[src/rtl/cdb_arbiter.sv]
// Completion-bus arbiter: picks up to two FU results per cycle in round-robin order
// and registers them onto the two CDB slots; squash drops the broadcast and stalls grants.
module cdb_arbiter #(
    parameter int NUM_FU      = 4,
    parameter int XLEN        = 32,
    parameter int ROB_IDX_LEN = 5
) (
    input  logic                          clock,
    input  logic                          reset,
    input  logic                          squash,
    input  logic [NUM_FU-1:0]             fu_valid,
    input  logic [NUM_FU*ROB_IDX_LEN-1:0] fu_rob_idx,
    input  logic [NUM_FU*XLEN-1:0]        fu_value,
    input  logic [NUM_FU-1:0]             fu_wrong_pred,
    output logic [NUM_FU-1:0]             fu_ready,
    output logic [1:0]                    cdb_valid,
    output logic [2*ROB_IDX_LEN-1:0]      cdb_rob_idx,
    output logic [2*XLEN-1:0]             cdb_value,
    output logic [1:0]                    cdb_wrong_pred,
    output logic [$clog2(NUM_FU)-1:0]     rr_ptr
);

    localparam int              PTR_W   = $clog2(NUM_FU);
    localparam logic [PTR_W:0]  FU_CNT  = (PTR_W+1)'(NUM_FU);
    localparam logic [PTR_W-1:0] LAST_FU = PTR_W'(NUM_FU - 1);

    // Modular add with an explicit wrap compare so non-power-of-2 NUM_FU stays exact.
    function automatic logic [PTR_W-1:0] scan_idx(input logic [PTR_W-1:0] base, input int off);
        logic [PTR_W:0] sum;
        sum = {1'b0, base} + (PTR_W+1)'(off);
        if (sum >= FU_CNT) sum = sum - FU_CNT;
        return sum[PTR_W-1:0];
    endfunction

    function automatic logic [PTR_W-1:0] next_ptr(input logic [PTR_W-1:0] idx);
        return (idx == LAST_FU) ? '0 : idx + PTR_W'(1);
    endfunction

    logic [ROB_IDX_LEN-1:0] rob_arr [NUM_FU];
    logic [XLEN-1:0]        val_arr [NUM_FU];

    for (genvar g = 0; g < NUM_FU; g++) begin : g_unpack
        assign rob_arr[g] = fu_rob_idx[g*ROB_IDX_LEN +: ROB_IDX_LEN];
        assign val_arr[g] = fu_value[g*XLEN +: XLEN];
    end

    logic             grant_en;
    logic             hit0, hit1;
    logic [PTR_W-1:0] sel0, sel1, cand;

    assign grant_en = reset & ~squash;

    always_comb begin
        hit0     = 1'b0;
        hit1     = 1'b0;
        sel0     = '0;
        sel1     = '0;
        cand     = '0;
        fu_ready = '0;
        for (int i = 0; i < NUM_FU; i++) begin
            cand = scan_idx(rr_ptr, i);
            if (grant_en && fu_valid[cand]) begin
                if (!hit0) begin
                    hit0 = 1'b1;
                    sel0 = cand;
                end else if (!hit1) begin
                    hit1 = 1'b1;
                    sel1 = cand;
                end
            end
        end
        if (hit0) fu_ready[sel0] = 1'b1;
        if (hit1) fu_ready[sel1] = 1'b1;
    end

    logic [1:0]               vld_p1;
    logic [2*ROB_IDX_LEN-1:0] rob_p1;
    logic [2*XLEN-1:0]        val_p1;
    logic [1:0]               wp_p1;
    logic [PTR_W-1:0]         ptr_q;

    // Stage p1: registered CDB broadcast, consumed by ROB/RS next cycle
    always_ff @(posedge clock) begin
        if (!reset) begin
            vld_p1 <= '0;
            rob_p1 <= '0;
            val_p1 <= '0;
            wp_p1  <= '0;
            ptr_q  <= '0;
        end else begin
            vld_p1 <= {hit1, hit0};
            if (hit0) begin
                rob_p1[0 +: ROB_IDX_LEN] <= rob_arr[sel0];
                val_p1[0 +: XLEN]        <= val_arr[sel0];
                wp_p1[0]                 <= fu_wrong_pred[sel0];
            end
            if (hit1) begin
                rob_p1[ROB_IDX_LEN +: ROB_IDX_LEN] <= rob_arr[sel1];
                val_p1[XLEN +: XLEN]               <= val_arr[sel1];
                wp_p1[1]                           <= fu_wrong_pred[sel1];
            end
            if (hit1)      ptr_q <= next_ptr(sel1);
            else if (hit0) ptr_q <= next_ptr(sel0);
        end
    end

    assign cdb_valid      = vld_p1;
    assign cdb_rob_idx    = rob_p1;
    assign cdb_value      = val_p1;
    assign cdb_wrong_pred = wp_p1;
    assign rr_ptr         = ptr_q;

endmodule

[config.mk]
export PLATFORM = ihp-sg13g2
export DESIGN_NAME = cdb_arbiter
export DESIGN_NICKNAME = d
export VERILOG_FILES = /design/src/rtl/cdb_arbiter.sv
export SDC_FILE = /design/constraint.sdc
export NUM_CORES = 1
export LEC_CHECK = 0
export BUFFER_PORTS_ARGS = -buffer_cell sg13g2_buf_2
export CAP_MARGIN = 20
export CELL_PAD_IN_SITES_DETAIL_PLACEMENT = 1
export CELL_PAD_IN_SITES_GLOBAL_PLACEMENT = 1
export CORE_ASPECT_RATIO = 0.7
export CORE_MARGIN = 18
export CORE_UTILIZATION = 42
export CTS_BUF_LIST = sg13g2_buf_16
export DETAILED_ROUTE_END_ITERATION = 6
export GPL_TIMING_DRIVEN = 0
export MAX_ROUTING_LAYER = Metal4
export PLACE_DENSITY = 0.87
export SLEW_MARGIN = 20
export SYNTH_ARGS = -nofsm -noshare
export SYNTH_HDL_FRONTEND = slang
export SYNTH_SLANG_ARGS = --single-unit
[constraint.sdc]
create_clock -name clock -period 2 [get_ports clock]
set_input_delay 0.4 -clock clock [delete_from_list [all_inputs] [get_ports clock]]
set_output_delay 0.4 -clock clock [all_outputs]
set_load 0.01 [all_outputs]
==> reports/metrics.csv, run 1 <==
stage,metric,value,unit
detailed_routing,post_drt_wl_per_cell,41.5,um
sta,worst_slack,-0.219,ns
logic_synthesis,synth_comb_area_leader,simple AND/OR/NAND/NOR gates,
logic_synthesis,synth_cells,1020,
grt,grtUsageTotal,0.223,
grt,antenna_found_initial,0,
sta,worst_pin_slew,0.338,ns
setup_path,cp_max_fo,8,
logic_synthesis,yosysMostFrequentCell,o21ai_1,
min_path,min_path_type,register to register,
logic_synthesis,ys_seq_elements,80,
cts,clockBufferDepth,2,
detailed_routing,via_per_inst,6.77,
floorplan,start_util,0.432,
placed_design,place.gp.congestion,0.710,
sta,clock_skew,0.0182,ns
logic_synthesis,synth_commonest_cells,"o21ai_1 (156), inv_1 (110), a21oi_1 (94)",
detailed_routing,dr.first_iter.drc_count,1068,
cts,cts_tree,done,
setup_path,worstSetupEndpointType,output port,
final_layout,final_layout_size_suffix_gt1_frac,0.315,
grt,grt.overflow.total,0,
setup_path,arrival,1.82,ns
setup_path,crit_type,register to output port,
grt,grt_pass1_wl,83.6,mm
logic_synthesis,synth-simple-area-share,0.280,
cts,cts_htree_levels,4,
sta,drv_fanout,1,
detailed_routing,wl_metal4,4.98,mm
logic_synthesis,yosys_warnings,1,
floorplan,die_h,187,um
sta,slew_violations,0,
sta,max_freq,451,MHz
detailed_routing,routed-wl-metal3,29.8,mm
floorplan,n_tap_cell,0,
sta,finalHoldViolCount,0,
sta,fin_crit_sh,1.11,
status,violations,"fanout limit, setup timing",
job,drv_cap,0,
sta,fin_crit,2.22,ns
sta,setup_viol,9,
pwr,p_leak,769,nW
placed_design,dp.cells,1436,
pwr,power_density,317,mW/mm^2
logic_synthesis,syn_area_per_cell,13.5,sq um
final_layout,syn_to_final_growth,40.2,%
grt,grt_start_max_net_pins,17,
detailed_routing,vias,10200,
detailed_routing,highest_layer,Metal4,
cts,cts_sinks,80,
detailed_routing,drc,0,
logic_synthesis,yosys.area.top_type,dfrbpq_1,
logic_synthesis,synth_flop_cell,dfrbpq_1,
detailed_routing,final_antenna_net_count,0,
logic_synthesis,synthTopCellsByArea,"dfrbpq_1 (29%), o21ai_1 (10%), and3_1 (7.0%)",
final_layout,final_util,0.606,
sta,slew_headroom,0.865,
final_layout,instances_no_fill,1501,
logic_synthesis,syn_area,0.0137,sq mm
pwr,ir_worst_vdd,17100,uV
logic_synthesis,synth_cell_type_count,38,
final_layout,antenna_cells,0,
status,status,finished with violations,
cts,cts_root_buf,buf_16,
sta,rsz0062_at_grt,true,
sta,finalHoldWorstSlack,0.310,ns
detailed_routing,wl_metal2,27.6,mm
placed_design,dp_hpwl,47.4,mm
placed_design,portBuffers,237,
floorplan,coreArea,0.0318,sq mm
grt,grt_pass1_vias,9903,
floorplan,die-area,0.0472,sq mm
logic_synthesis,synth_xor_area_frac,0.00211,
floorplan,die_w,252,um
logic_synthesis,muxShareOfSynthArea,0.00964,
logic_synthesis,synth_compound_area_frac,0.248,
cts,clk_pin_slew,0.03,ns
logic_synthesis,synth_top_area_frac,0.285,
setup_path,required,1.60,ns
cts,cts_buffers,17,
detailed_routing,wl,62.4,mm
final_layout,nNetsFinal,1662,
logic_synthesis,ys_seq_area_frac,0.285,
setup_path,startpoint_type,register,
floorplan,num_rows,39,
cts,clock_latency,0.23,ns
floorplan,num_io_pins,243,
detailed_routing,firstDrtPassIters,5,
## timing repair
action                     in CTS  in global routing
setup endpoints to repair      80                 74
hold buffers                    0                  0
pin swaps                      17                 24
resized for setup             110                 62
setup buffers                  33                 21
## state kept, by name, summed over array words and instances (netlist names)
signal	flops
rr_ptr	2
cdb_wrong_pred	2
cdb_value	64
cdb_rob_idx	10
cdb_valid	2
## cell usage in the layout, fill, tap and decap left out, types with 11 or more instances in the layout
| master | instances |
|---|---|
| nor2_1 | 11 |
| and4_1 | 15 |
| buf_8 | 40 |
| and2_1 | 37 |
| inv_1 | 110 |
| buf_4 | 30 |
| and3_1 | 76 |
| or3_1 | 35 |
| buf_16 | 39 |
| a22oi_1 | 17 |
| o21ai_1 | 156 |
| a21oi_1 | 91 |
| or3_2 | 18 |
| dfrbpq_1 | 78 |
| a21oi_2 | 23 |
| nand3_1 | 82 |
| buf_2 | 303 |
| nand2_1 | 59 |
| buf_1 | 104 |
| tiehi | 80 |
| a221oi_1 | 42 |
## routing by layer
metal | global-route usage | vias up
Metal3 | 0.286 | 688
Metal4 | 0.00676 | 0
Metal5 | - | -
Metal2 | 0.356 | 4956
Metal1 | - | 4523
## area by class of cell
class | count | area, sq um
Fill cell | 2286 | 12500
Multi-Input combinational cell | 712 | 7460
Timing Repair Buffer | 388 | 3960
Sequential cell | 80 | 3920
Buffer | 113 | 1950
Clock buffer | 17 | 771
Inverter | 111 | 610
Tie cell | 80 | 581
## path summary, 6_finish.rpt
check                  end  slack [ns]           from  cells after the start
min          cdb_value[27]        0.31  cdb_value[27]                      2
min reg2reg  cdb_value[27]        0.31  cdb_value[27]                      2
max reg2reg   cdb_value[5]       -0.02      rr_ptr[1]                     14
max            fu_ready[3]       -0.22      rr_ptr[1]                     16
## report_power, final
| part | switching [mW] | internal [mW] | total, mW |
|---|---|---|---|
| Combinational | 0.981 | 0.800 | 1.78 |
| Sequential | 0.0755 | 2.42 | 2.50 |
| Clock | 0.600 | 1.23 | 1.83 |
| Total | 1.66 | 4.45 | 6.11 |
## metrics by stage
step	worst slack [ns]	power (mW)	area (sq um)	setup TNS, ns
floorplan	0.225	3.32	14300	0
global placement	-0.247	3.88	16500	-0.585
detailed placement	-1.05	4.02	17200	-48.07
CTS	-0.159	5.95	18900	-0.812
global route	-0.244	6.27	19300	-2.52
finish	-0.219	6.11	19300	-0.713
## cell families (layout without fill, tap and decap cells)
group	count (synthesis)	in the layout
AND/OR/NAND/NOR	370	370
buffers and inverters	227	629
AO/OA/AOI/OAI	333	333
other	1	80
multiplexers	7	7
XOR/XNOR	2	2
flip-flops	80	80
## worst max-delay path, cell delays in order (launching register included)
cell	delay (ns)
dfrbpq_2	0.22
buf_8	0.09
buf_16	0.07
buf_16	0.07
buf_16	0.07
nand2_1	0.05
a22oi_1	0.10
nand3_1	0.14
buf_4	0.13
buf_16	0.08
buf_16	0.07
buf_16	0.08
buf_16	0.08
buf_16	0.08
nand3_1	0.05
o21ai_1	0.10
buf_2	0.12
Note: power is estimated with default switching activity, not from simulation.
==> inputs of run 2 (changes only) <==
Settings changed: CELL_PAD_IN_SITES_DETAIL_PLACEMENT 1 to 0.
Clock period 2 ns to 2.06 ns, I/O delays scaled along.
==> run 2 against run 1 <==
Against the previous run:
- the flow still finishes with violations (fanout limit, setup timing)
- register-to-register slack improved by 0.02 ns
- cell count increased by 0.13%
- die area unchanged
- via count decreased by 6.5%
- worst hold slack got worse by 0.00067 ns
- cell area decreased by 0.75%
- combinational power decreased by 8%
- clock power decreased by 4%
- global-route usage decreased by 1.7 points
- count of clock-buffer cells in the layout unchanged
- critical path depth decreased by 3
- clock skew increased by 0.019 ns
- critical endpoint is now fu_ready[1]
- largest cell class unchanged
==> reports/metrics.csv, run 2 (synthesized netlist as in run 1, its figures left out) <==
stage,metric,value,unit,change
final_layout,final_layout_size_suffix_gt1_frac,0.307,,-0.00840
sta,worst_slack,-0.125,ns,+0.0944 ns
grt,grt_pass1_vias,9490,,-4.2%
setup_path,crit_type,primary input to output port,,
cts,cts_buffers,17,,unchanged
pwr,switching_share,0.260,,-0.0117
placed_design,portBuffers,237,,unchanged
floorplan,num_io_pins,243,,unchanged
placed_design,place.gp.congestion,0.710,,unchanged
detailed_routing,wl_metal2,23.3,mm,-16%
setup_path,r2r_start,rr_ptr[1],,
setup_path,r2r_slack,0,ns,+0.02 ns
min_path,min_path_cells,2,,unchanged
floorplan,die-area,0.0472,sq mm,unchanged
detailed_routing,wl_metal4,3.60,mm,-28%
detailed_routing,dr.first_iter.drc_count,906,,-15%
cts,clk_pin_slew,0.03,ns,about the same
final_layout,antenna_cells,0,,unchanged
setup_path,required,1.65,ns,+0.05 ns
pwr,internal_power,4.29,mW,-3.5%
sta,slew_violations,0,,unchanged
detailed_routing,final_antenna_net_count,0,,unchanged
grt,grt.overflow.total,0,,unchanged
floorplan,die_w,252,um,unchanged
final_layout,fill_cells,1819,,-20%
final_layout,final_util,0.602,,-0.00457
cts,cts_htree_levels,4,,unchanged
final_layout,final_area,0.0191,sq mm,-0.75%
sta,slew_headroom,0.864,,-0.00145
final_layout,nNetsFinal,1664,,+0.12%
min_path,hp-start,cdb_value[30],,
cts,cts_sinks,80,,unchanged
grt,grt_pass1_wl,77.2,mm,-7.7%
setup_path,cp_max_fo,8,,unchanged
detailed_routing,wl,54.8,mm,-12%
min_path,min_path_type,register to register,,
final_layout,largest_reg_flops,64,,unchanged
pwr,ir_worst_vdd,8350,uV,-51%
status,status,finished with violations,,
cts,hold_buffers,0,,unchanged
final_layout,final_common_cell,buf_2,,
setup_path,startpoint_type,primary input,,
sta,setup_viol,6,,-3
pwr,p_leak,926,nW,+20%
setup_path,ff2ff_path_depth,14,,unchanged
job,drv_cap,0,,unchanged
pwr,pwr-share-clk,0.302,,+0.003
setup_path,regToRegEndpoint,cdb_rob_idx[1],,
sta,fin_crit,2.18,ns,
detailed_routing,via_per_inst,6.33,,-6.6%
final_layout,instances_no_fill,1503,,+0.13%
sta,worst_pin_slew,0.342,ns,+0.00364 ns
floorplan,n_tap_cell,0,,unchanged
pwr,seqPwrFrac,0.417,,+0.008
final_layout,layout_common_cells,"buf_2 (301), o21ai_1 (156), buf_1 (117)",,
pwr,power_density,303,mW/mm^2,-4.3%
detailed_routing,firstDrtPassIters,5,,unchanged
floorplan,num_rows,39,,unchanged
cts,cts_tree,done,,
setup_path,worstSetupEndpointType,output port,,
status,violations,"fanout limit, setup timing",,
sta,drv_fanout,1,,unchanged
placed_design,dp_hpwl,44.4,mm,-6.4%
min_path,hold-path-endpoint,cdb_value[30],,
cts,cts_root_buf,buf_16,,
sta,fin_crit_sh,1.06,,
grt,antenna_found_initial,0,,unchanged
detailed_routing,post_drt_wl_per_cell,36.5,um,-12%
floorplan,die_h,187,um,unchanged
detailed_routing,drc,0,,unchanged
sta,clock_skew,0.0367,ns,+0.0186 ns
cts,clock_latency,0.24,ns,about the same
pwr,p_comb_frac,0.281,,-0.011
floorplan,coreArea,0.0318,sq mm,unchanged
cts,clockBufferDepth,2,,unchanged
detailed_routing,vias,9508,,-6.5%
pwr,power.switching,1.51,mW,-9.1%
sta,max_freq,458,MHz,
final_layout,syn_to_final_growth,39.1,%,
placed_design,place_area,0.0172,sq mm,unchanged
setup_path,arrival,1.77,ns,-0.05 ns
sta,rsz0062_at_grt,true,,
floorplan,start_util,0.432,,unchanged
detailed_routing,routed-wl-metal3,28.0,mm,-6.1%
placed_design,dp.cells,1436,,unchanged
grt,grt_start_max_net_pins,17,,unchanged
grt,grtUsageTotal,0.206,,-0.0168
sta,finalHoldViolCount,0,,unchanged
-- run 2: cell types whose count changed in the layout (fill, tap and decap cells not counted), sizes merged --
cell and change:
buf +2
-- run 2: cell type report --
| cell class | count | area (sq um) | area share |
|---|---|---|---|
| Tie cell | 80 | 581 | 0.0304 |
| Inverter | 111 | 610 | 0.0319 |
| Clock buffer | 17 | 771 | 0.0403 |
| Multi-Input combinational cell | 712 | 7450 | 0.390 |
| Timing Repair Buffer | 390 | 3850 | 0.201 |
| Sequential cell | 80 | 3920 | 0.205 |
| Buffer | 113 | 1930 | 0.101 |
-- run 2: worst max path at each step --
stage               slack [ns]     endpoint         from  cells after the start
floorplan                 0.26  fu_ready[0]  fu_valid[1]                     10
global placement         -0.21  fu_ready[1]  fu_valid[3]                      9
detailed placement       -0.97  fu_ready[3]  fu_valid[3]                     14
CTS                      -0.09  fu_ready[3]    rr_ptr[1]                     14
global route             -0.20  fu_ready[2]    rr_ptr[1]                     12
finish                   -0.12  fu_ready[1]  fu_valid[3]                     13
-- run 2: critical path, cell delays in order --
cell      delay [ns]
buf_16          0.06
buf_8           0.08
buf_16          0.07
buf_8           0.08
nor3_2          0.13
nor4_2          0.07
a221oi_1        0.11
buf_2           0.14
a21oi_2         0.10
buf_8           0.11
buf_4           0.11
o21ai_1         0.16
buf_2           0.13
-- run 2: power groups by stage --
stage	registers, mW	clock network [mW]	logic, mW
floorplan	2.46	0	0.766
global placement	2.43	0	1.34
detailed placement	2.43	0	1.44
CTS	2.42	1.76	1.57
global route	2.43	1.84	1.72
finish	2.42	1.75	1.63
-- run 2: what timing repair did --
| item | CTS | global route |
|---|---|---|
| pin swaps | 18 | 10 |
| endpoints found under the setup margin | 80 | 69 |
| gates resized for setup | 106 | 32 |
| setup buffers | 43 | 14 |
-- run 2: routing by layer --
layer | GRT usage | up-vias | share of wire
Metal5 | - | - | 0
Metal1 | - | 4522 | -
Metal4 | 0.00667 | 0 | 0.066
Metal2 | 0.317 | 4432 | 0.42
Metal3 | 0.274 | 554 | 0.51
-- run 2: per-stage QoR --
step / total power [mW] / setup TNS (ns) / hold WS, ns / setup slack [ns]
final: 5.80 / -0.413 / 0.310 / -0.125
after floorplan: 3.22 / 0 / 0.316 / 0.261
after global routing: 6.00 / -1.96 / 0.314 / -0.199
after CTS: 5.75 / -0.254 / 0.313 / -0.0889
after global placement: 3.77 / -0.441 / 0.304 / -0.211
after detailed placement: 3.88 / -41.39 / 0.305 / -0.972
